Note: the PDK is modified. The flow below ran on IHP SG13G2 with a modified .lib file, in which the cells' delays, pin capacitances and power were randomly rescaled. The results are therefore not those of the original IHP SG13G2. The other PDK files (.lef, .gds, wire RC) are unchanged.

--- src/rtl/regfile_writeback_if.sv ---
// Purpose: bundle of the writeback block's pipeline, long-latency, reservation and
// register-file write signals.
//   slave  : the writeback block (takes results, drives the register-file write port)
//   master : the environment (pipeline, LU, issue logic)
interface regfile_writeback_if #(
   parameter int unsigned DEPTH = 4
);
   localparam int unsigned CW = $clog2(DEPTH) + 1;

   logic          wb_valid;
   logic [4:0]    wb_rd;
   logic [31:0]   wb_data;
   logic          wb_stall;
   logic          lu_valid;
   logic          lu_ready;
   logic [4:0]    lu_rd;
   logic [31:0]   lu_data;
   logic          rsv_valid;
   logic [4:0]    rsv_rd;
   logic [4:0]    rs1;
   logic [4:0]    rs2;
   logic          busy_rs1;
   logic          busy_rs2;
   logic [4:0]    rf_rd;
   logic [31:0]   rf_data;
   logic          rf_we;
   logic [CW-1:0] fifo_cnt;

   modport slave (
      input  wb_valid, wb_rd, wb_data, lu_valid, lu_rd, lu_data,
             rsv_valid, rsv_rd, rs1, rs2,
      output wb_stall, lu_ready, busy_rs1, busy_rs2, rf_rd, rf_data, rf_we, fifo_cnt
   );

   modport master (
      output wb_valid, wb_rd, wb_data, lu_valid, lu_rd, lu_data,
             rsv_valid, rsv_rd, rs1, rs2,
      input  wb_stall, lu_ready, busy_rs1, busy_rs2, rf_rd, rf_data, rf_we, fifo_cnt
   );
endinterface

--- src/rtl/regfile_writeback.sv ---
// Purpose: owns the single register-file write port. Pipeline WB results have
// priority; long-latency (LU) results queue in a FIFO and drain into free slots,
// with a forced drain slot after STARVE_MAX consecutive lost cycles. Tracks busy
// destinations of outstanding LU ops for issue-stage RAW/WAW stalls.
// Ports: clk, rst_n (async active-low), bus (regfile_writeback_if.slave):
//   wb_*  pipeline result + registered wb_stall; lu_* LU result + lu_ready;
//   rsv_* reservation; rs1/rs2 -> busy_rs1/busy_rs2 (combinational);
//   rf_rd/rf_data/rf_we registered write port; fifo_cnt occupancy.
module regfile_writeback #(
   parameter int unsigned DEPTH      = 4,
   parameter int unsigned STARVE_MAX = 8
) (
   input logic               clk,
   input logic               rst_n,
   regfile_writeback_if.slave bus
);
   localparam int unsigned AW = $clog2(DEPTH);
   localparam int unsigned CW = AW + 1;
   localparam int unsigned SW = $clog2(STARVE_MAX) + 1;

   localparam logic [1:0] IDLE  = 2'd0;
   localparam logic [1:0] DRAIN = 2'd1;
   localparam logic [1:0] FORCE = 2'd2;

   logic [1:0]    state, state_next;
   logic [SW-1:0] starve, starve_next;
   logic [CW-1:0] cnt, cnt_next;
   logic [AW-1:0] rd_ptr, wr_ptr;
   logic [31:0]   busy, busy_next;
   logic [4:0]    mem_rd   [DEPTH];
   logic [31:0]   mem_data [DEPTH];

   logic wb_win, fifo_ne, pop, lost, push;
   logic [4:0]  head_rd;
   logic [31:0] head_data;

   // Arbitration: a real WB write wins; otherwise the FIFO head takes the slot.
   // During FORCE wb_stall blocks WB, so the head pops unconditionally.
   always_comb begin
      wb_win    = bus.wb_valid && !bus.wb_stall && (bus.wb_rd != 5'd0);
      fifo_ne   = (cnt != '0);
      pop       = fifo_ne && !wb_win;
      lost      = fifo_ne && wb_win;
      push      = bus.lu_valid && bus.lu_ready && (bus.lu_rd != 5'd0);
      head_rd   = mem_rd[rd_ptr];
      head_data = mem_data[rd_ptr];
      cnt_next  = cnt;
      if (push && !pop)      cnt_next = cnt + CW'(1);
      else if (pop && !push) cnt_next = cnt - CW'(1);
   end

   assign bus.lu_ready = (cnt < CW'(DEPTH));
   assign bus.fifo_cnt = cnt;
   assign bus.busy_rs1 = busy[bus.rs1] && (bus.rs1 != 5'd0);
   assign bus.busy_rs2 = busy[bus.rs2] && (bus.rs2 != 5'd0);

   // Next state and starvation counter.
   always_comb begin
      state_next  = state;
      starve_next = starve;
      case (state)
         IDLE: begin
            if (cnt_next != '0) state_next = DRAIN;
         end
         DRAIN: begin
            if (pop)       starve_next = '0;
            else if (lost) starve_next = starve + SW'(1);
            if (cnt_next == '0) begin
               state_next = IDLE;
            end else if (lost && starve == SW'(STARVE_MAX - 1)) begin
               state_next  = FORCE;
               starve_next = '0;
            end
         end
         FORCE: begin
            starve_next = '0;
            state_next  = (cnt_next != '0) ? DRAIN : IDLE;
         end
         default: begin
            state_next  = IDLE;
            starve_next = '0;
         end
      endcase
   end

   // Busy scoreboard: pop clears, reservation sets (set wins), r0 never busy.
   always_comb begin
      busy_next = busy;
      if (pop) busy_next[head_rd] = 1'b0;
      if (bus.rsv_valid && bus.rsv_rd != 5'd0) busy_next[bus.rsv_rd] = 1'b1;
      busy_next[0] = 1'b0;
   end

   always_ff @(posedge clk or negedge rst_n) begin
      if (!rst_n) begin
         state        <= IDLE;
         starve       <= '0;
         cnt          <= '0;
         rd_ptr       <= '0;
         wr_ptr       <= '0;
         busy         <= '0;
         bus.wb_stall <= 1'b0;
         bus.rf_we    <= 1'b0;
         bus.rf_rd    <= 5'd0;
         bus.rf_data  <= 32'd0;
      end else begin
         state        <= state_next;
         starve       <= starve_next;
         cnt          <= cnt_next;
         busy         <= busy_next;
         bus.wb_stall <= (state_next == FORCE);
         if (push) wr_ptr <= wr_ptr + AW'(1);
         if (pop)  rd_ptr <= rd_ptr + AW'(1);
         if (wb_win) begin
            bus.rf_we   <= 1'b1;
            bus.rf_rd   <= bus.wb_rd;
            bus.rf_data <= bus.wb_data;
         end else if (pop) begin
            bus.rf_we   <= 1'b1;
            bus.rf_rd   <= head_rd;
            bus.rf_data <= head_data;
         end else begin
            bus.rf_we   <= 1'b0;
         end
      end
   end

   // FIFO storage needs no reset; occupancy and pointers guard it.
   always_ff @(posedge clk) begin
      if (push) begin
         mem_rd[wr_ptr]   <= bus.lu_rd;
         mem_data[wr_ptr] <= bus.lu_data;
      end
   end
endmodule
--- src/flat_wrapper.sv ---
// flat-port wrapper written by rule: the top's interface ports become plain ports
module regfile_writeback_flat 
#(
   parameter int unsigned DEPTH      = 4,
   parameter int unsigned STARVE_MAX = 8
)
  (clk, rst_n, bus_wb_valid, bus_wb_rd, bus_wb_data, bus_lu_valid, bus_lu_rd, bus_lu_data, bus_rsv_valid, bus_rsv_rd, bus_rs1, bus_rs2, bus_wb_stall, bus_lu_ready, bus_busy_rs1, bus_busy_rs2, bus_rf_rd, bus_rf_data, bus_rf_we, bus_fifo_cnt);
  regfile_writeback_if #(.DEPTH(DEPTH)) bus_i ();
  input logic clk;
  input logic rst_n;
  input wire logic [$bits(bus_i.wb_valid)-1:0] bus_wb_valid;
  input wire logic [$bits(bus_i.wb_rd)-1:0] bus_wb_rd;
  input wire logic [$bits(bus_i.wb_data)-1:0] bus_wb_data;
  input wire logic [$bits(bus_i.lu_valid)-1:0] bus_lu_valid;
  input wire logic [$bits(bus_i.lu_rd)-1:0] bus_lu_rd;
  input wire logic [$bits(bus_i.lu_data)-1:0] bus_lu_data;
  input wire logic [$bits(bus_i.rsv_valid)-1:0] bus_rsv_valid;
  input wire logic [$bits(bus_i.rsv_rd)-1:0] bus_rsv_rd;
  input wire logic [$bits(bus_i.rs1)-1:0] bus_rs1;
  input wire logic [$bits(bus_i.rs2)-1:0] bus_rs2;
  output wire logic [$bits(bus_i.wb_stall)-1:0] bus_wb_stall;
  output wire logic [$bits(bus_i.lu_ready)-1:0] bus_lu_ready;
  output wire logic [$bits(bus_i.busy_rs1)-1:0] bus_busy_rs1;
  output wire logic [$bits(bus_i.busy_rs2)-1:0] bus_busy_rs2;
  output wire logic [$bits(bus_i.rf_rd)-1:0] bus_rf_rd;
  output wire logic [$bits(bus_i.rf_data)-1:0] bus_rf_data;
  output wire logic [$bits(bus_i.rf_we)-1:0] bus_rf_we;
  output wire logic [$bits(bus_i.fifo_cnt)-1:0] bus_fifo_cnt;
  assign bus_i.wb_valid = bus_wb_valid;
  assign bus_i.wb_rd = bus_wb_rd;
  assign bus_i.wb_data = bus_wb_data;
  assign bus_i.lu_valid = bus_lu_valid;
  assign bus_i.lu_rd = bus_lu_rd;
  assign bus_i.lu_data = bus_lu_data;
  assign bus_i.rsv_valid = bus_rsv_valid;
  assign bus_i.rsv_rd = bus_rsv_rd;
  assign bus_i.rs1 = bus_rs1;
  assign bus_i.rs2 = bus_rs2;
  assign bus_wb_stall = bus_i.wb_stall;
  assign bus_lu_ready = bus_i.lu_ready;
  assign bus_busy_rs1 = bus_i.busy_rs1;
  assign bus_busy_rs2 = bus_i.busy_rs2;
  assign bus_rf_rd = bus_i.rf_rd;
  assign bus_rf_data = bus_i.rf_data;
  assign bus_rf_we = bus_i.rf_we;
  assign bus_fifo_cnt = bus_i.fifo_cnt;
  regfile_writeback #(.DEPTH(DEPTH), .STARVE_MAX(STARVE_MAX)) u_core (.clk(clk), .rst_n(rst_n), .bus(bus_i));
endmodule
--- config.mk ---
export PLATFORM = ihp-sg13g2
export DESIGN_NAME = regfile_writeback_flat
export DESIGN_NICKNAME = d
export VERILOG_FILES = /design/src/rtl/regfile_writeback_if.sv /design/src/rtl/regfile_writeback.sv /design/src/flat_wrapper.sv
export SDC_FILE = /design/constraint.sdc
export NUM_CORES = 1
export LEC_CHECK = 0
export BUFFER_PORTS_ARGS = -buffer_cell sg13g2_buf_4
export CAP_MARGIN = 30
export CORE_MARGIN = 24
export CORE_UTILIZATION = 40
export CTS_CLUSTER_SIZE = 6
export DETAILED_ROUTE_END_ITERATION = 7
export GPL_TIMING_DRIVEN = 0
export LIB_FILES = /design/modified/sg13g2_stdcell_typ_1p20V_25C.lib
export PLACE_DENSITY = 0.61
export SLEW_MARGIN = 15
export SYNTH_ARGS = -nofsm -noshare
export SYNTH_HDL_FRONTEND = slang
export SYNTH_SLANG_ARGS = --single-unit
--- constraint.sdc ---
create_clock -name clk -period 2.7 [get_ports clk]
set_input_delay 0.675 -clock clk [delete_from_list [all_inputs] [get_ports clk]]
set_output_delay 0.675 -clock clk [all_outputs]
set_load 0.1 [all_outputs]
--- ihp-sg13g2_excerpts/config.mk ---
# From ihp-sg13g2/config.mk (excerpt)
# The design's config.mk overrides what is set with ?=.
export DONT_USE_CELLS += \
sg13g2_lgcp_1 \
sg13g2_sighold \
sg13g2_slgcp_1 \
sg13g2_dfrbp_2
export IO_PLACER_V ?= Metal2
export IO_PLACER_H ?= Metal3
export CORE_MARGIN ?= 17.5
export PLACE_DENSITY ?= 0.65
export MIN_ROUTING_LAYER    ?= Metal2
export MAX_ROUTING_LAYER    ?= Metal5
--- ihp-sg13g2_excerpts/tech.lef ---
# From ihp-sg13g2/lef/sg13g2_tech.lef (excerpt)
LAYER Metal2
  TYPE ROUTING ;
  DIRECTION VERTICAL ;
  PITCH 0.48 ;
  WIDTH 0.20 ;
END Metal2
LAYER Metal3
  TYPE ROUTING ;
  DIRECTION HORIZONTAL ;
  PITCH 0.42 ;
  WIDTH 0.20 ;
END Metal3
LAYER Metal4
  TYPE ROUTING ;
  DIRECTION VERTICAL ;
  PITCH 0.48 ;
  WIDTH 0.20 ;
END Metal4
LAYER Metal5
  TYPE ROUTING ;
  DIRECTION HORIZONTAL ;
  PITCH 0.42 ;
  WIDTH 0.20 ;
END Metal5
# From ihp-sg13g2/lef/sg13g2_stdcell.lef (excerpt)
SITE CoreSite
  CLASS CORE ;
  SIZE 0.48 BY 3.78 ;
END CoreSite
--- ihp-sg13g2_excerpts/setRC.tcl ---
# From ihp-sg13g2/setRC.tcl (excerpt)
# Resistance in kohm and capacitance in pF, per um of wire. Final timing uses extracted values instead.
set_layer_rc -layer Metal2 -resistance 2.53519E-03 -capacitance 1.69121E-04
set_layer_rc -layer Metal3 -resistance 1.54329E-03 -capacitance 1.82832E-04
set_layer_rc -layer Metal4 -resistance 6.31424E-04 -capacitance 1.66454E-04
set_layer_rc -layer Metal5 -resistance 6.84051E-04 -capacitance 8.57431E-05
set_wire_rc -signal -resistance 2.07259E-03 -capacitance 1.73072E-04
set_wire_rc -clock -resistance 2.48603E-03 -capacitance 1.44812E-04
--- ihp-sg13g2_excerpts/modified/cells.lib ---
/* Modified .lib (not the original IHP SG13G2 values) */
/* An excerpt, not the whole library; the values are the modified ones that the flow read. Cells:
   for some kinds of gate, the type with the most instances after synthesis (run 1). It also covers
   part of the worst setup path after layout (run 1). Some of that path's arcs have their delay
   table, with only the index points near the path's slews and loads. Where several tables fit an
   arc's edges, the slowest sets its delay; tables that set no delay on this path are left out.
   Further tables are examples, with their first few index points only. Other cells, attributes and
   tables are omitted. */
/* /design/modified/sg13g2_stdcell_typ_1p20V_25C.lib (modified) */
library (sg13g2_stdcell_typ_1p20V_25C) {
  delay_model : table_lookup;
  capacitive_load_unit (1,pf);
  leakage_power_unit : "1pW";
  time_unit : "1ns";
  voltage_unit : "1V";
  input_threshold_pct_fall : 50;
  input_threshold_pct_rise : 50;
  nom_voltage : 1.2;
  output_threshold_pct_fall : 50;
  output_threshold_pct_rise : 50;
  slew_lower_threshold_pct_fall : 20;
  slew_lower_threshold_pct_rise : 20;
  slew_upper_threshold_pct_fall : 80;
  slew_upper_threshold_pct_rise : 80;
  power_lut_template (POWER_7x7ds1) {
    variable_1 : input_transition_time;
    variable_2 : total_output_net_capacitance;
  }
  lu_table_template (TIMING_DELAY_7x7ds1) {
    variable_1 : input_net_transition;
    variable_2 : total_output_net_capacitance;
  }
  power_lut_template (passive_POWER_7x1ds1) {
    variable_1 : input_transition_time;
  }
  cell (sg13g2_a21oi_1) {
    area : 9.072;
    cell_leakage_power : 259.863;
    pin (Y) {
      direction : "output";
      function : "!((A1*A2)+B1)";
      max_capacitance : 0.3;
      timing () {
        related_pin : "A1";
        timing_sense : negative_unate;
        timing_type : combinational;
        cell_rise (TIMING_DELAY_7x7ds1) {
          index_1 ("0.0186, 0.0966, 0.174");
          index_2 ("0.001, 0.0234");
          values ( \
            "0.082562, 0.314517", \
            "0.12786, 0.371645", \
            "0.152656, 0.419676" \
          );
        }
      }
    }
    pin (A1) {
      direction : "input";
      capacitance : 0.00409893;
      rise_capacitance : 0.00406085;
      fall_capacitance : 0.00413701;
    }
    pin (A2) {
      direction : "input";
      capacitance : 0.00414731;
      rise_capacitance : 0.00421032;
      fall_capacitance : 0.0040843;
    }
    pin (B1) {
      direction : "input";
      capacitance : 0.00391447;
      rise_capacitance : 0.00401037;
      fall_capacitance : 0.00381859;
    }
  }
  cell (sg13g2_and2_1) {
    area : 9.072;
    cell_leakage_power : 355.034;
    pin (X) {
      direction : "output";
      function : "(A*B)";
      max_capacitance : 0.3;
      timing () {
        related_pin : "A";
        timing_sense : positive_unate;
        timing_type : combinational;
        cell_rise (TIMING_DELAY_7x7ds1) {
          index_1 ("0.0186, 0.0966, 0.174");
          index_2 ("0.001, 0.0234, 0.039");
          values ( \
            "0.0636456, 0.129679, 0.171634", \
            "0.0945477, 0.161515, 0.203397", \
            "0.114827, 0.182587, 0.224686" \
          );
        }
      }
    }
    pin (A) {
      direction : "input";
      capacitance : 0.00320363;
      rise_capacitance : 0.00320591;
      fall_capacitance : 0.00320133;
    }
    pin (B) {
      direction : "input";
      capacitance : 0.00319551;
      rise_capacitance : 0.00326277;
      fall_capacitance : 0.00312825;
    }
  }
  cell (sg13g2_buf_16) {
    area : 45.36;
    pin (X) {
      direction : "output";
      function : "A";
      max_capacitance : 4.8;
      timing () {
        related_pin : "A";
        timing_sense : positive_unate;
        timing_type : combinational;
        cell_fall (TIMING_DELAY_7x7ds1) {
          index_1 ("0.0186, 0.0966");
          index_2 ("0.001, 0.3744");
          values ( \
            "0.10794, 0.221548", \
            "0.171268, 0.287088" \
          );
        }
      }
    }
    pin (A) {
      direction : "input";
      capacitance : 0.0209714;
      rise_capacitance : 0.021323;
      fall_capacitance : 0.0206197;
    }
  }
  cell (sg13g2_buf_4) {
    area : 14.5152;
    pin (X) {
      direction : "output";
      function : "A";
      max_capacitance : 1.2;
      timing () {
        related_pin : "A";
        timing_sense : positive_unate;
        timing_type : combinational;
        cell_fall (TIMING_DELAY_7x7ds1) {
          index_1 ("0.0186, 0.0966");
          index_2 ("0.001, 0.0936");
          values ( \
            "0.10678, 0.216565", \
            "0.170735, 0.282244" \
          );
        }
      }
    }
    pin (A) {
      direction : "input";
      capacitance : 0.00455364;
      rise_capacitance : 0.00474682;
      fall_capacitance : 0.00436049;
    }
  }
  cell (sg13g2_buf_8) {
    area : 23.5872;
    cell_leakage_power : 858.936;
    pin (X) {
      direction : "output";
      function : "A";
      max_capacitance : 2.4;
      timing () {
        related_pin : "A";
        timing_sense : positive_unate;
        timing_type : combinational;
        cell_rise (TIMING_DELAY_7x7ds1) {
          index_1 ("0.0186, 0.0966, 0.174");
          index_2 ("0.001, 0.1872, 0.312");
          values ( \
            "0.0955384, 0.220096, 0.295108", \
            "0.16019, 0.286758, 0.361516", \
            "0.202252, 0.332178, 0.406775" \
          );
        }
      }
    }
    pin (A) {
      direction : "input";
      capacitance : 0.0105359;
      rise_capacitance : 0.0107119;
      fall_capacitance : 0.0103599;
    }
  }
  cell (sg13g2_dfrbpq_1) {
    area : 48.9888;
    cell_leakage_power : 801.51;
    pin (Q) {
      direction : "output";
      function : "IQ";
      max_capacitance : 0.3;
      timing () {
        related_pin : "CLK";
        timing_sense : non_unate;
        timing_type : rising_edge;
        cell_rise (TIMING_DELAY_7x7ds1) {
          index_1 ("0.0186, 0.0966");
          index_2 ("0.001, 0.0234, 0.039");
          values ( \
            "0.282925, 0.401016, 0.479418", \
            "0.350928, 0.470061, 0.548673" \
          );
        }
      }
    }
    pin (CLK) {
      direction : "input";
      capacitance : 0.00321283;
      rise_capacitance : 0.00344445;
      fall_capacitance : 0.00294261;
      internal_power () {
        rise_power (passive_POWER_7x1ds1) {
          index_1 ("0.0186, 0.0966, 0.174");
          values ( \
            "0.00883744, 0.0085284, 0.00854952" \
          );
        }
      }
    }
    pin (D) {
      direction : "input";
      capacitance : 0.00164676;
      rise_capacitance : 0.00163505;
      fall_capacitance : 0.00165848;
    }
    pin (RESET_B) {
      direction : "input";
      capacitance : 0.00590053;
      rise_capacitance : 0.00591204;
      fall_capacitance : 0.00589092;
    }
    ff (IQ,IQN) {
      clear : "RESET_B'";
      clocked_on : "CLK";
      next_state : "D";
    }
  }
  cell (sg13g2_inv_1) {
    area : 5.4432;
    cell_leakage_power : 159.398;
    pin (Y) {
      direction : "output";
      function : "!(A)";
      max_capacitance : 0.3;
      timing () {
        related_pin : "A";
        timing_sense : negative_unate;
        timing_type : combinational;
        cell_rise (TIMING_DELAY_7x7ds1) {
          index_1 ("0.0186, 0.0966, 0.174");
          index_2 ("0.001, 0.0234");
          values ( \
            "0.0197421, 0.081501", \
            "0.0382401, 0.122284", \
            "0.0474809, 0.154589" \
          );
        }
      }
    }
    pin (A) {
      direction : "input";
      capacitance : 0.00367034;
      rise_capacitance : 0.00373658;
      fall_capacitance : 0.00360411;
    }
  }
  cell (sg13g2_mux2_1) {
    area : 18.144;
    cell_leakage_power : 571.506;
    pin (X) {
      direction : "output";
      function : "(!S*A0)+(S*A1)";
      max_capacitance : 0.3;
      internal_power () {
        related_pin : "S";
        rise_power (POWER_7x7ds1) {
          index_1 ("0.0186, 0.0966, 0.174");
          index_2 ("0.001, 0.0234, 0.039");
          values ( \
            "0.00635374, 0.00662016, 0.00663941", \
            "0.0062898, 0.00654271, 0.00658359", \
            "0.00626796, 0.00647131, 0.00651443" \
          );
        }
      }
    }
    pin (A0) {
      direction : "input";
      capacitance : 0.00300299;
      rise_capacitance : 0.00304885;
      fall_capacitance : 0.00295713;
    }
    pin (A1) {
      direction : "input";
      capacitance : 0.00311538;
      rise_capacitance : 0.00316105;
      fall_capacitance : 0.00306971;
    }
    pin (S) {
      direction : "input";
      capacitance : 0.00545433;
      rise_capacitance : 0.00550432;
      fall_capacitance : 0.00540435;
    }
  }
  cell (sg13g2_mux4_1) {
    area : 38.1024;
    pin (X) {
      direction : "output";
      function : "(A0*(!S0*!S1))+(A1*(S0*!S1))+(A2*(!S0*S1))+(A3*(S0*S1))";
      max_capacitance : 0.3;
      timing () {
        related_pin : "S0";
        timing_sense : negative_unate;
        timing_type : combinational;
        when : "(A2 * !A3 * S1)";
        cell_rise (TIMING_DELAY_7x7ds1) {
          index_1 ("0.0186, 0.0966, 0.174");
          index_2 ("0.001, 0.0234");
          values ( \
            "0.267184, 0.389731", \
            "0.323882, 0.446924", \
            "0.36212, 0.484535" \
          );
        }
      }
    }
    pin (A0) {
      direction : "input";
      capacitance : 0.00300499;
      rise_capacitance : 0.00305195;
      fall_capacitance : 0.00295803;
    }
    pin (A1) {
      direction : "input";
      capacitance : 0.00298052;
      rise_capacitance : 0.00302459;
      fall_capacitance : 0.00293646;
    }
    pin (A2) {
      direction : "input";
      capacitance : 0.00300353;
      rise_capacitance : 0.00304862;
      fall_capacitance : 0.00295844;
    }
    pin (A3) {
      direction : "input";
      capacitance : 0.00307023;
      rise_capacitance : 0.00311406;
      fall_capacitance : 0.0030264;
    }
    pin (S0) {
      direction : "input";
      capacitance : 0.00890868;
      rise_capacitance : 0.0106171;
      fall_capacitance : 0.00720025;
    }
    pin (S1) {
      direction : "input";
      capacitance : 0.00541949;
      rise_capacitance : 0.00547916;
      fall_capacitance : 0.00535982;
    }
  }
  cell (sg13g2_nand2_1) {
    area : 7.2576;
    cell_leakage_power : 116.994;
    pin (Y) {
      direction : "output";
      function : "!(A*B)";
      max_capacitance : 0.3;
      timing () {
        related_pin : "B";
        timing_sense : negative_unate;
        timing_type : combinational;
        cell_fall (TIMING_DELAY_7x7ds1) {
          index_1 ("0.0186, 0.0966, 0.174");
          index_2 ("0.001, 0.0234, 0.039");
          values ( \
            "0.0361127, 0.13202, 0.197615", \
            "0.0614852, 0.170012, 0.236414", \
            "0.0761903, 0.20225, 0.271922" \
          );
        }
      }
      internal_power () {
        related_pin : "B";
        rise_power (POWER_7x7ds1) {
          index_1 ("0.0186, 0.0966");
          index_2 ("0.001, 0.0234");
          values ( \
            "0.00163043, 0.00175375", \
            "0.00150292, 0.00163996" \
          );
        }
      }
    }
    pin (A) {
      direction : "input";
      capacitance : 0.00369399;
      rise_capacitance : 0.00374738;
      fall_capacitance : 0.0036406;
    }
    pin (B) {
      direction : "input";
      capacitance : 0.00381199;
      rise_capacitance : 0.00396292;
      fall_capacitance : 0.00366106;
    }
  }
  cell (sg13g2_nor2_1) {
    area : 7.2576;
    cell_leakage_power : 154.238;
    pin (Y) {
      direction : "output";
      function : "!(A+B)";
      max_capacitance : 0.3;
    }
    pin (A) {
      direction : "input";
      capacitance : 0.00349678;
      rise_capacitance : 0.00346401;
      fall_capacitance : 0.00352956;
    }
    pin (B) {
      direction : "input";
      capacitance : 0.00335692;
      rise_capacitance : 0.00344169;
      fall_capacitance : 0.00327214;
    }
  }
  cell (sg13g2_nor3_1) {
    area : 9.072;
    pin (Y) {
      direction : "output";
      function : "!(A+B+C)";
      max_capacitance : 0.3;
      timing () {
        related_pin : "C";
        timing_sense : negative_unate;
        timing_type : combinational;
        cell_fall (TIMING_DELAY_7x7ds1) {
          index_1 ("0.0186, 0.0966");
          index_2 ("0.001, 0.0234, 0.039");
          values ( \
            "0.0257732, 0.0791716, 0.115033", \
            "0.0512173, 0.128998, 0.168131" \
          );
        }
      }
    }
    pin (A) {
      direction : "input";
      capacitance : 0.00346263;
      rise_capacitance : 0.00341565;
      fall_capacitance : 0.00350959;
    }
    pin (B) {
      direction : "input";
      capacitance : 0.0034756;
      rise_capacitance : 0.00346455;
      fall_capacitance : 0.00348666;
    }
    pin (C) {
      direction : "input";
      capacitance : 0.00333357;
      rise_capacitance : 0.00342261;
      fall_capacitance : 0.00324454;
    }
  }
  cell (sg13g2_o21ai_1) {
    area : 9.072;
    cell_leakage_power : 167.165;
    pin (Y) {
      direction : "output";
      function : "!((A1+A2)*B1)";
      max_capacitance : 0.3;
      timing () {
        related_pin : "A1";
        timing_sense : negative_unate;
        timing_type : combinational;
        cell_rise (TIMING_DELAY_7x7ds1) {
          index_1 ("0.0186, 0.0966");
          index_2 ("0.001, 0.0234");
          values ( \
            "0.104941, 0.351094", \
            "0.149697, 0.40197" \
          );
        }
      }
    }
    pin (A1) {
      direction : "input";
      capacitance : 0.00350641;
      rise_capacitance : 0.00360275;
      fall_capacitance : 0.00341008;
    }
    pin (A2) {
      direction : "input";
      capacitance : 0.00347422;
      rise_capacitance : 0.00366864;
      fall_capacitance : 0.00327981;
    }
    pin (B1) {
      direction : "input";
      capacitance : 0.00333802;
      rise_capacitance : 0.0034316;
      fall_capacitance : 0.00324443;
    }
  }
  cell (sg13g2_or2_1) {
    area : 9.072;
    cell_leakage_power : 158.555;
    pin (X) {
      direction : "output";
      function : "(A+B)";
      max_capacitance : 0.3;
      timing () {
        related_pin : "A";
        timing_sense : positive_unate;
        timing_type : combinational;
        cell_rise (TIMING_DELAY_7x7ds1) {
          index_1 ("0.0186, 0.0966, 0.174");
          index_2 ("0.001, 0.0234, 0.039");
          values ( \
            "0.069331, 0.150479, 0.203902", \
            "0.115042, 0.196834, 0.250322", \
            "0.144521, 0.227383, 0.28082" \
          );
        }
      }
    }
    pin (A) {
      direction : "input";
      capacitance : 0.00360437;
      rise_capacitance : 0.00359058;
      fall_capacitance : 0.00361816;
    }
    pin (B) {
      direction : "input";
      capacitance : 0.0033538;
      rise_capacitance : 0.00342948;
      fall_capacitance : 0.00327809;
    }
  }
  cell (sg13g2_tiehi) {
    area : 7.2576;
    cell_leakage_power : 90.5831;
    pin (L_HI) {
      direction : "output";
      function : "1";
    }
  }
  cell (sg13g2_xnor2_1) {
    area : 14.5152;
    cell_leakage_power : 471.336;
    pin (Y) {
      direction : "output";
      function : "!(A^B)";
      max_capacitance : 0.3;
      timing () {
        related_pin : "A";
        timing_sense : non_unate;
        timing_type : combinational;
        cell_rise (TIMING_DELAY_7x7ds1) {
          index_1 ("0.0186, 0.0966, 0.174");
          index_2 ("0.001, 0.0234, 0.039");
          values ( \
            "0.0620116, 0.212513, 0.315036", \
            "0.0934091, 0.249185, 0.352122", \
            "0.112914, 0.280858, 0.384685" \
          );
        }
      }
    }
    pin (A) {
      direction : "input";
      capacitance : 0.0075332;
      rise_capacitance : 0.00757767;
      fall_capacitance : 0.00748872;
    }
    pin (B) {
      direction : "input";
      capacitance : 0.00681834;
      rise_capacitance : 0.00684688;
      fall_capacitance : 0.00678979;
    }
  }
}
(results with the modified .lib)
---- The excerpt's cells in the synthesized netlist (run 1) ----
instances and area
  cell type                      number  area (um^2)
  dfrbpq_1                       230     11,267.4
  mux2_1                         150     2,721.6
  nand2_1                        113     820.1
  o21ai_1                        74      671.3
  mux4_1                         51      1,943.2
  a21oi_1                        39      353.8
  and2_1                         38      344.7
  nor2_1                         19      137.9
  buf_8                          18      424.6
  inv_1                          16      87.1
  nor3_1                         15      136.1
  buf_4                          11      159.7
  xnor2_1                        6       87.1
  or2_1                          2       18.1
  buf_16                         1       45.4
  tiehi                          1       7.3
  types not in the excerpt (19)  93      927.0
  all cells                      877     20,152.4

---- Slew, load and delay along the final worst setup path (run 1) ----
Extracted parasitics: loads include the wires, and delays are computed at the effective capacitance, not at the whole load.
start of the path
  path kind ............................... input port to output port
  arrival at the input port ............... 0.6750 ns
arcs
  cell type  pins     edge in and out  wire delay to the input (ns)  input slew (ns)  output load (pF)  arc delay (ns)  output arrival (ns)
  buf_16     A -> X   fall -> fall     0.0002                        0.0004           0.0231            0.0998          0.7750
  buf_4      A -> X   fall -> fall     0.0003                        0.0336           0.0619            0.1908          0.9661
  mux4_1     S0 -> X  fall -> rise     0.0009                        0.1045           0.0058            0.3542          1.3212
  nor3_1     C -> Y   rise -> fall     0.0001                        0.0703           0.0046            0.0539          1.3752
  o21ai_1    A1 -> Y  fall -> rise     0.0000                        0.0740           0.0049            0.1799          1.5551
  nand2_1    B -> Y   rise -> fall     0.0000                        0.1384           0.0072            0.1023          1.6574
  nor4_2     D -> Y   fall -> rise     0.0001                        0.0719           0.0109            0.1503          1.8078
  buf_8      A -> X   rise -> rise     0.0000                        0.1637           0.1026            0.2663          2.0742
at the end point
  arrival time ............................ 2.0758 ns
  data required time ...................... 2.0250 ns
  path slack .............................. -0.0508 ns

(results with the modified .lib)
==> results.py, run 1 <==
metrics = {
    "yosys": {
        "synth-xor-area-share": 0.00504,
        "syn_avg_cell_area_um2": 23.0,
        "ys.flop_type": "dfrbpq_1",
        "synthTopCellsByCount": "dfrbpq_1, mux2_1, nand2_1, o21ai_1, mux4_1",
        "syn_inst": 877,
        "synthTopCellsByArea": "dfrbpq_1, mux2_1, mux4_1",
        "synth_top_area_frac": 0.559,
        "seq_area_frac_synth": 0.559,
        "yosys_warnings": 1,
        "synth_cell_type_count": 35,
        "yosysMostFrequentCell": "dfrbpq_1",
        "synth_seq_cells": 230,
        "synth_mux_area_frac": 0.231,
        "syn-cell-area_um2": 20200,
        "synth_comb_area_leader": "multiplexers",
        "synth_compound_area_frac": 0.0584,
        "synth-simple-area-share": 0.0967,
        "synth.largest_area_cell": "dfrbpq_1",
    },
    "layout": {
        "drive_above_1_share": 0.243,
        "area_growth_syn_to_layout_pct": 30.2,
        "fin_util": 0.534,
        "diodes": 0,
        "fillers": 2573,
        "fin_cells": 1273,
        "fin_nets": 1367,
        "stdcell_area_um2": 26200,
        "multiInputGateArea_um2": 7950,
        "seqCellArea_um2": 11300,
    },
    "sta": {
        "finalSetupTns_ns": -0.0888,
        "whs_ns": 0.308,
        "maxSlewHeadroom": 0.776,
        "clock.fmax_mhz": 364,
        "final.min_clock_period_ns": 2.75,
        "fanout_violations": 0,
        "worst_slack_ns": -0.0508,
        "rsz0062_at_grt": "true",
        "setup_viol": 2,
        "fin_skew_ns": 0.0174,
        "worstMarginPinSlew_ns": 0.561,
        "hold_viol_final": 0,
        "period_share": 1.02,
        "drv_slew": 0,
    },
    "setup_path": {
        "timing_worst_setup_path_type": "input port to output port",
        "reg2reg_depth": 8,
        "critical-path-max-stage-delay_ns": 0.35,
        "r2r_end": "u_core.mem_data[2][28]",
        "cp-start-kind": "input port",
        "worstPathMaxFanout": 8,
        "cp-end-kind": "output port",
        "crit_chain": "buf_16 -> buf_4 -> mux4_1 -> nor3_1 -> o21ai_1 -> nand2_1 -> nor4_2 -> buf_8",
        "r2r_setup_slack_ns": 0.14,
        "cp.arrival_ns": 2.08,
        "reg2reg_from": "u_core.bus.fifo_cnt[2]",
        "cpMaxStageDelayCell": "mux4_1",
        "critPathRequiredTime_ns": 2.03,
    },
    "placed_design": {
        "placed_cells": 1213,
        "port_buffers": 132,
        "gp_congestion": 0.511,
        "dp_hpwl_um": 33200,
        "dpl-instance-area_um2": 23700,
    },
    "route": {
        "wirelength_um": 43000,
        "wire_per_inst_um": 33.8,
        "first_pass_iters": 4,
        "drc": 0,
        "drt_iter0_drc": 298,
        "ant_nets": 0,
        "viasPerCell": 5.94,
        "vias": 7567,
    },
    "worst_hold_path": {
        "worstHoldPathType": "input port to register",
        "min_delay_worst_endpoint": "u_core.bus.rf_data[2]",
        "holdPathStages": 3,
        "hp-start": "bus_wb_data[2]",
    },
    "grt": {
        "metal2_usage": 0.186,
        "grt_pass1_wl_um": 64100,
        "grt_pass1_vias": 8306,
        "antenna_found_initial": 0,
        "grt_use_total": 0.0766,
        "busiest_layer": "Metal2",
        "gr-total-overflow": 0,
        "grt_max_degree": 9,
        "metal4_usage": 0,
        "metal3_usage": 0.127,
    },
    "power_and_ir_drop": {
        "p_per_area_nw_per_um2": 583,
        "vdd_ir_drop_max_v": 0.00752,
        "p_leak_nw": 2590,
    },
    "cts": {
        "cts_tree": "built",
        "numCtsBuffers": 48,
        "cts_hold_buf": 0,
        "clk_root_buffer_cell": "buf_8",
        "clkLatencyLatePin_ns": 0.63,
        "cts_buffer_depth": 3,
        "htree_levels": 3,
        "path_clk_slew_ns": 0.05,
        "cts_sinks": 230,
    },
    "floorplan": {
        "initial_core_util": 0.410,
        "io_pins": 139,
        "die_w_um": 272,
        "fp.coreArea_um2": 49100,
        "die_area_um2": 74200,
        "taps": 0,
        "die_height_um": 272,
        "row_count": 58,
    },
    "flow_run": {
        "drv_cap": 0,
    },
    "outcome": {
        "violations": "setup timing",
        "status": "finished with violations",
    },
}
cell usage in the layout (no fill, tap or decap), drive strengths merged, types with 5 or more instances in the layout:
master	instances
a21o	5
a21oi	41
and2	38
buf	310
dfrbpq	230
inv	18
mux2	150
mux4	51
nand2	113
nand2b	12
nand3	6
nand4	5
nor2	19
nor2b	8
nor3	17
nor4	11
o21ai	74
tiehi	148
xnor2	6
logic make-up after synthesis:
| logic type | count (synthesis) |
|---|---|
| flip-flops | 230 |
| multiplexers | 201 |
| AO/OA/AOI/OAI | 125 |
| XOR/XNOR | 7 |
| other | 1 |
| AND/OR/NAND/NOR | 234 |
| buffers and inverters | 79 |
how the worst max path moves through the flow:
stage | startpoint | end | slack [ns] | cells past startpoint
after global routing | u_core.busy[28] | bus_busy_rs2 | -0.20 | 6
after detailed placement | bus_lu_rd[2] | u_core.mem_data[0][17] | -1.19 | 9
after floorplan | bus_rs2[0] | bus_busy_rs2 | -0.11 | 6
after global placement | bus_wb_rd[0] | u_core.bus.rf_data[24] | -0.1 | 7
after CTS | u_core.busy[15] | bus_busy_rs2 | -0.07 | 6
final | bus_rs1[0] | bus_busy_rs1 | -0.05 | 8
area by class of cell:
cell class | count | share of cell area
flip-flops and latches | 230 | 0.431
multi-input cells | 567 | 0.303
repair buffers | 199 | 0.104
clock buffers | 49 | 0.0772
tie cells | 148 | 0.0409
plain buffers | 62 | 0.0396
inverters | 17 | 0.00360
clock inverters | 1 | 0.000415
power breakdown:
part | total (W) | switching [W] | internal, W
combinational | 0.00507 | 0.00277 | 0.00230
clock | 0.00406 | 0.00127 | 0.00279
sequential | 0.00617 | 0.000674 | 0.00549
routing by layer:
layer / part of all wire / wire (um)
Metal5: 0 / 0
Metal2: 0.53 / 22600
Metal4: 0.011 / 459
Metal3: 0.46 / 19900
critical path: cells and delay by family:
| kind | cells | cell delay [ns] |
|---|---|---|
| mux | 1 | 0.35 |
| buf+inv | 3 | 0.56 |
| compound gates | 1 | 0.18 |
| simple gates | 3 | 0.30 |
sequential cells by signal, summed over array words and instances, names as in the netlist:
name / count
u_core.bus.fifo_cnt: 3
u_core.bus.rf_data: 32
u_core.bus.rf_rd: 5
u_core.bus.rf_we: 1
u_core.bus.wb_stall: 1
u_core.busy: 31
u_core.mem_data: 128
u_core.mem_rd: 20
u_core.rd_ptr: 2
u_core.starve: 4
u_core.state: 1
u_core.wr_ptr: 2
what timing repair did:
action,CTS,global route
pin swaps,6,3
setup buffers,6,4
endpoints found under the setup margin,185,89
resized for setup,92,25
metrics by stage:
| step | worst slack, ns | total power, W |
|---|---|---|
| after floorplan | -0.109 | 0.00958 |
| after global placement | -0.0968 | 0.0109 |
| after detailed placement | -1.19 | 0.0111 |
| after CTS | -0.0710 | 0.0153 |
| after global routing | -0.203 | 0.0160 |
| final | -0.0508 | 0.0153 |
No activity file was read; power rests on OpenSTA's default activity.
==> run 2, diff against run 1 <==
--- a/config.mk
+++ b/config.mk
@@ -7,13 +7,15 @@
 export LEC_CHECK = 0
 export BUFFER_PORTS_ARGS = -buffer_cell sg13g2_buf_4
 export CAP_MARGIN = 30
+export CELL_PAD_IN_SITES_DETAIL_PLACEMENT = 0
+export CELL_PAD_IN_SITES_GLOBAL_PLACEMENT = 2
 export CORE_MARGIN = 24
 export CORE_UTILIZATION = 40
 export CTS_CLUSTER_SIZE = 6
 export DETAILED_ROUTE_END_ITERATION = 7
 export GPL_TIMING_DRIVEN = 0
 export LIB_FILES = /design/modified/sg13g2_stdcell_typ_1p20V_25C.lib
-export PLACE_DENSITY = 0.61
+export PLACE_DENSITY = 0.79
 export SLEW_MARGIN = 15
 export SYNTH_ARGS = -nofsm -noshare
 export SYNTH_HDL_FRONTEND = slang
(results with the modified .lib)
==> results.py, run 2 (same netlist as run 1, synthesis figures left out) <==
metrics = {
    "outcome": {
        "status": "finished with violations",
        "violations": "setup timing",
    },
    "placed_design": {
        "placed_cells": 1212,
        "dpl-instance-area_um2": 23700,
        "dp_hpwl_um": 33500,
        "gp_congestion": 0.514,
        "post-place-ws_ns": -1.16,
        "port_buffers": 132,
    },
    "floorplan": {
        "die_w_um": 272,
        "die_area_um2": 74200,
        "io_pins": 139,
        "taps": 0,
        "initial_core_util": 0.410,
        "row_count": 58,
        "die_height_um": 272,
        "fp.coreArea_um2": 49100,
    },
    "sta": {
        "clock.fmax_mhz": 364,
        "rsz0062_at_grt": "true",
        "worst_slack_ns": -0.0503,
        "maxSlewHeadroom": 0.777,
        "period_share": 1.02,
        "drv_slew": 0,
        "fin_skew_ns": 0.00986,
        "fanout_violations": 0,
        "final.min_clock_period_ns": 2.75,
        "hold_viol_final": 0,
        "worstMarginPinSlew_ns": 0.559,
        "setup_viol": 1,
    },
    "cts": {
        "htree_levels": 3,
        "path_clk_slew_ns": 0.05,
        "cts_buffer_depth": 3,
        "numCtsBuffers": 48,
        "cts_sinks": 230,
        "clkLatencyLatePin_ns": 0.62,
        "clk_root_buffer_cell": "buf_8",
        "cts_hold_buf": 0,
        "cts_tree": "built",
    },
    "worst_hold_path": {
        "worstHoldPathType": "input port to register",
    },
    "layout": {
        "largest_register": "u_core.mem_data",
        "fillers": 2593,
        "fin_util": 0.533,
        "final_cell_mix": "dfrbpq_1, buf_4, mux2_1, tiehi, nand2_1",
        "diodes": 0,
        "fin_nets": 1367,
        "reg_top3": "u_core.mem_data (128), u_core.bus.rf_data (32), u_core.busy (31)",
        "stdcell_area_um2": 26200,
        "drive_above_1_share": 0.241,
        "layout_commonest_cell": "dfrbpq_1",
        "fin_cells": 1273,
        "largest_reg_flops": 128,
        "area_growth_syn_to_layout_pct": 30.1,
    },
    "power_and_ir_drop": {
        "netSwitchingFraction": 0.308,
        "p_int_w": 0.0106,
        "power_frac_comb": 0.331,
        "seqPwrFrac": 0.404,
        "vdd_ir_drop_max_v": 0.00702,
        "p_leak_nw": 2590,
        "power_frac_clock": 0.264,
        "p_sw_w": 0.00472,
        "p_per_area_nw_per_um2": 584,
        "power.total_w": 0.0153,
    },
    "setup_path": {
        "worstPathMaxFanout": 8,
        "crit_chain": "buf_16 -> buf_4 -> mux4_1 -> nor3_1 -> o21ai_1 -> nand2_1 -> nor4_2 -> buf_8",
        "timing_worst_setup_path_type": "input port to output port",
        "critPathRequiredTime_ns": 2.03,
        "cp-end-kind": "output port",
        "cp.arrival_ns": 2.08,
        "critical-path-max-stage-delay_ns": 0.35,
        "cp-start-kind": "input port",
        "cpMaxStageDelayCell": "mux4_1",
    },
    "route": {
        "vias": 7518,
        "wire_per_inst_um": 34.0,
        "viasPerCell": 5.91,
        "drc": 0,
        "ant_nets": 0,
        "drt_iter0_drc": 286,
        "wirelength_um": 43300,
        "first_pass_iters": 4,
    },
    "grt": {
        "grt_use_total": 0.0773,
        "grt_pass1_wl_um": 64400,
        "grt_max_degree": 9,
        "gr-total-overflow": 0,
        "antenna_found_initial": 0,
        "grt_pass1_vias": 8325,
    },
    "flow_run": {
        "drv_cap": 0,
    },
}
[run 2: changes by cell type in the layout (fill, tap and decap cells not counted)]
cell / previous run / this run
dfrbpq_2: 25 / 26
buf_1: 40 / 41
nor4_1: 6 / 7
dfrbpq_1: 205 / 204
buf_2: 24 / 27
nor3_1: 14 / 15
buf_4: 160 / 154
nor3_2: 3 / 2
nor4_2: 5 / 4
buf_8: 43 / 45
[run 2: cell type report]
cell class              instances  area, um^2  area share
clock buffers                  49        2030      0.0773
multi-input cells             567        7930       0.303
tie cells                     148        1070      0.0410
clock inverters                 1        10.9    0.000415
flip-flops and latches        230       11300       0.432
repair buffers                199        2740       0.105
inverters                      17        94.3     0.00360
plain buffers                  62        1020      0.0390
[run 2: metrics by stage]
| step | TNS, ns | hold WS (ns) |
|---|---|---|
| 2_1_floorplan | -0.213 | 0.452 |
| 3_3_place_gp | -7.85 | 0.486 |
| 3_5_place_dp | -151.29 | 0.496 |
| 4_1_cts | -0.109 | 0.267 |
| 5_1_grt | -0.389 | 0.247 |
| 6_report | -0.0503 | 0.311 |
[run 2: power groups by stage]
stage               Sequential, W  Clock [W]  Combinational (W)
floorplan                 0.00693          0            0.00266
global placement          0.00620          0            0.00475
detailed placement        0.00623          0            0.00492
CTS                       0.00620    0.00408            0.00506
global route              0.00633    0.00422            0.00546
finish                    0.00619    0.00405            0.00507
[run 2: worst max-delay path, delay by kind of cell]
kind            cells  cell delay [ns]
compound gates      1             0.18
simple gates        3             0.30
buf+inv             3             0.56
mux                 1             0.35
[run 2: timing repair]
item,4_1_cts,5_1_grt
setup buffers,8,3
pin swaps,7,1
gates resized for setup,94,19
setup endpoints to repair,185,86
[run 2: worst paths after layout]
kind	cells past startpoint	slack, ns	endpoint	from
max	8	-0.05	bus_busy_rs1	bus_rs1[0]
min	3	0.31	u_core.bus.rf_data[12]	bus_wb_data[12]
max reg2reg	8	0.12	u_core.mem_data[0][14]	u_core.bus.fifo_cnt[2]
min reg2reg	2	0.53	u_core.starve[3]	u_core.starve[3]
max in group asynchronous	5	0.21	u_core.bus.rf_rd[0]	rst_n
min in group asynchronous	2	0.88	u_core.bus.rf_data[0]	rst_n
[run 2: metal layers]
layer	vias to the layer above	part of all wire	wire length [um]	track usage
Metal1	4019	-	-	-
Metal2	3429	0.51	22000	0.178
Metal3	70	0.48	20900	0.135
Metal4	0	0.0099	427	0
Metal5	-	0	0	0
==> run 3, diff against run 2 <==
--- a/config.mk
+++ b/config.mk
@@ -9,6 +9,7 @@
 export CAP_MARGIN = 30
 export CELL_PAD_IN_SITES_DETAIL_PLACEMENT = 0
 export CELL_PAD_IN_SITES_GLOBAL_PLACEMENT = 2
+export CORE_ASPECT_RATIO = 0.9
 export CORE_MARGIN = 24
 export CORE_UTILIZATION = 40
 export CTS_CLUSTER_SIZE = 6
@@ -16,7 +17,7 @@
 export GPL_TIMING_DRIVEN = 0
 export LIB_FILES = /design/modified/sg13g2_stdcell_typ_1p20V_25C.lib
 export PLACE_DENSITY = 0.79
-export SLEW_MARGIN = 15
+export SLEW_MARGIN = 20
 export SYNTH_ARGS = -nofsm -noshare
 export SYNTH_HDL_FRONTEND = slang
 export SYNTH_SLANG_ARGS = --single-unit
(results with the modified .lib)
==> results.py, run 3 (same netlist as run 1, synthesis figures left out) <==
metrics = {
    "route": {
        "route.metal4.wl_um": 210,
        "viasPerCell": 5.94,
        "wirelength_um": 43400,
        "first_pass_iters": 4,
        "ant_nets": 0,
        "wl_metal2_um": 22000,
        "wire_per_inst_um": 34.0,
        "drc": 0,
        "drt_iter0_drc": 305,
        "wl_metal3_um": 21200,
        "vias": 7582,
        "top_layer": "Metal4",
    },
    "floorplan": {
        "fp.coreArea_um2": 49100,
        "io_pins": 139,
        "row_count": 55,
        "die_height_um": 261,
        "initial_core_util": 0.410,
        "taps": 0,
        "die_w_um": 285,
        "die_area_um2": 74300,
    },
    "setup_path": {
        "cp_top_family": "flip-flops",
        "reg2reg_depth": 8,
        "r2r_end": "u_core.mem_data[2][22]",
        "worstSetupStartpoint": "u_core.busy[14]",
        "critPathRequiredTime_ns": 2.03,
        "cp.depth": 6,
        "critical-path-max-stage-delay_ns": 0.38,
        "crit_chain": "mux4_1 -> nor3_1 -> o21ai_1 -> nand2_1 -> nor4_2 -> buf_8",
        "reg2reg_from": "u_core.bus.fifo_cnt[2]",
        "cp-start-kind": "register",
        "timing_worst_setup_path_type": "register to output port",
        "cp-endpoint": "bus_busy_rs2",
        "crit_buf_inv": 1,
        "cp-end-kind": "output port",
        "r2r_setup_slack_ns": 0.14,
        "cp.arrival_ns": 2.08,
        "cpMaxStageDelayCell": "dfrbpq_2",
        "worstPathMaxFanout": 3,
    },
    "grt": {
        "gr-total-overflow": 0,
        "grt_use_total": 0.0767,
        "grt_max_degree": 9,
        "grt_pass1_wl_um": 64700,
        "antenna_found_initial": 0,
        "grt_pass1_vias": 8487,
    },
    "layout": {
        "diodes": 0,
        "stdcell_area_um2": 26300,
        "area_growth_syn_to_layout_pct": 30.4,
        "fin_nets": 1371,
        "reg_top3": "u_core.mem_data (128), u_core.bus.rf_data (32), u_core.busy (31)",
        "largest_register": "u_core.mem_data",
        "drive_above_1_share": 0.246,
        "final_cell_mix": "dfrbpq_1, buf_4, mux2_1, tiehi, nand2_1",
        "largest_reg_flops": 128,
        "layout_commonest_cell": "dfrbpq_1",
    },
    "outcome": {
        "violations": "setup timing",
        "status": "finished with violations",
    },
    "sta": {
        "clock.fmax_mhz": 362,
        "fanout_violations": 0,
        "drv_slew": 0,
        "worstMarginPinSlew_ns": 0.509,
        "maxSlewHeadroom": 0.797,
        "final.min_clock_period_ns": 2.76,
        "period_share": 1.02,
        "setup_viol": 2,
        "worst_slack_ns": -0.0597,
        "hold_viol_final": 0,
        "rsz0062_at_grt": "true",
        "fin_skew_ns": 0.0145,
    },
    "placed_design": {
        "dpl-instance-area_um2": 23700,
        "port_buffers": 132,
        "post-place-ws_ns": -1.22,
        "gp_congestion": 0.533,
        "dp_hpwl_um": 33500,
    },
    "power_and_ir_drop": {
        "p_leak_nw": 2580,
        "vdd_ir_drop_max_v": 0.00767,
        "power.total_w": 0.0153,
        "p_per_area_nw_per_um2": 583,
    },
    "worst_hold_path": {
        "hp-start": "bus_wb_data[29]",
        "worstHoldPathType": "input port to register",
    },
    "cts": {
        "clkLatencyLatePin_ns": 0.64,
        "clk_root_buffer_cell": "buf_8",
        "cts_tree": "built",
        "htree_levels": 3,
        "cts_buffer_depth": 3,
        "numCtsBuffers": 48,
        "path_clk_slew_ns": 0.05,
        "cts_sinks": 230,
    },
    "flow_run": {
        "drv_cap": 0,
    },
}
-- run 3: area by class of cell --
cell class                      count  area (um^2)
Buffer                             62         1050
Clock buffer                       49         2030
Clock inverter                      1         10.9
Fill cell                        2579        22800
Inverter                           17         94.3
Multi-Input combinational cell    567         7950
Sequential cell                   230        11300
Tie cell                          148         1070
Timing Repair Buffer              203         2770
-- run 3: through the flow --
stage	utilization	hold slack [ns]	cells	setup TNS [ns]
after global placement	0.473	0.486	1156	-8.45
after floorplan	-	0.452	1024	-0.213
after global routing	0.535	0.249	1277	-0.390
after CTS	0.531	0.267	1269	-0.138
after detailed placement	0.482	0.499	1214	-169.17
final	0.535	0.305	1277	-0.0865
-- run 3: layer usage --
layer,track usage,vias to the layer above
Metal3,0.136,46
Metal4,0,0
Metal1,-,4031
Metal5,0,-
Metal2,0.174,3505
-- run 3: power by group --
| group | total, W | internal (W) | switching, W |
|---|---|---|---|
| clock | 0.00406 | 0.00279 | 0.00127 |
| combinational | 0.00509 | 0.00231 | 0.00278 |
| sequential | 0.00618 | 0.00550 | 0.000687 |
| total | 0.0153 | 0.0106 | 0.00474 |
-- run 3: how the worst min path moves through the flow --
stage / to / slack, ns / cells past startpoint
final: u_core.bus.rf_data[29] / 0.30 / 3
after global routing: u_core.bus.rf_data[28] / 0.25 / 3
after CTS: u_core.bus.rf_data[29] / 0.27 / 3
after detailed placement: u_core.mem_rd[3][0] / 0.50 / 2
after global placement: u_core.starve[3] / 0.49 / 2
after floorplan: u_core.bus.wb_stall / 0.45 / 1
-- run 3: timing repair --
action	CTS	global route
hold buffers	0	0
pin swaps	9	1
gates cloned	0	0
setup buffers	5	8
endpoints found under the hold margin	0	0
setup endpoints to repair	190	111
resized for setup	95	27
-- run 3: tightest hold or removal path, cell delays in order --
cell and delay [ns]:
buf_4 0.10, nand2_1 0.04, o21ai_1 0.06
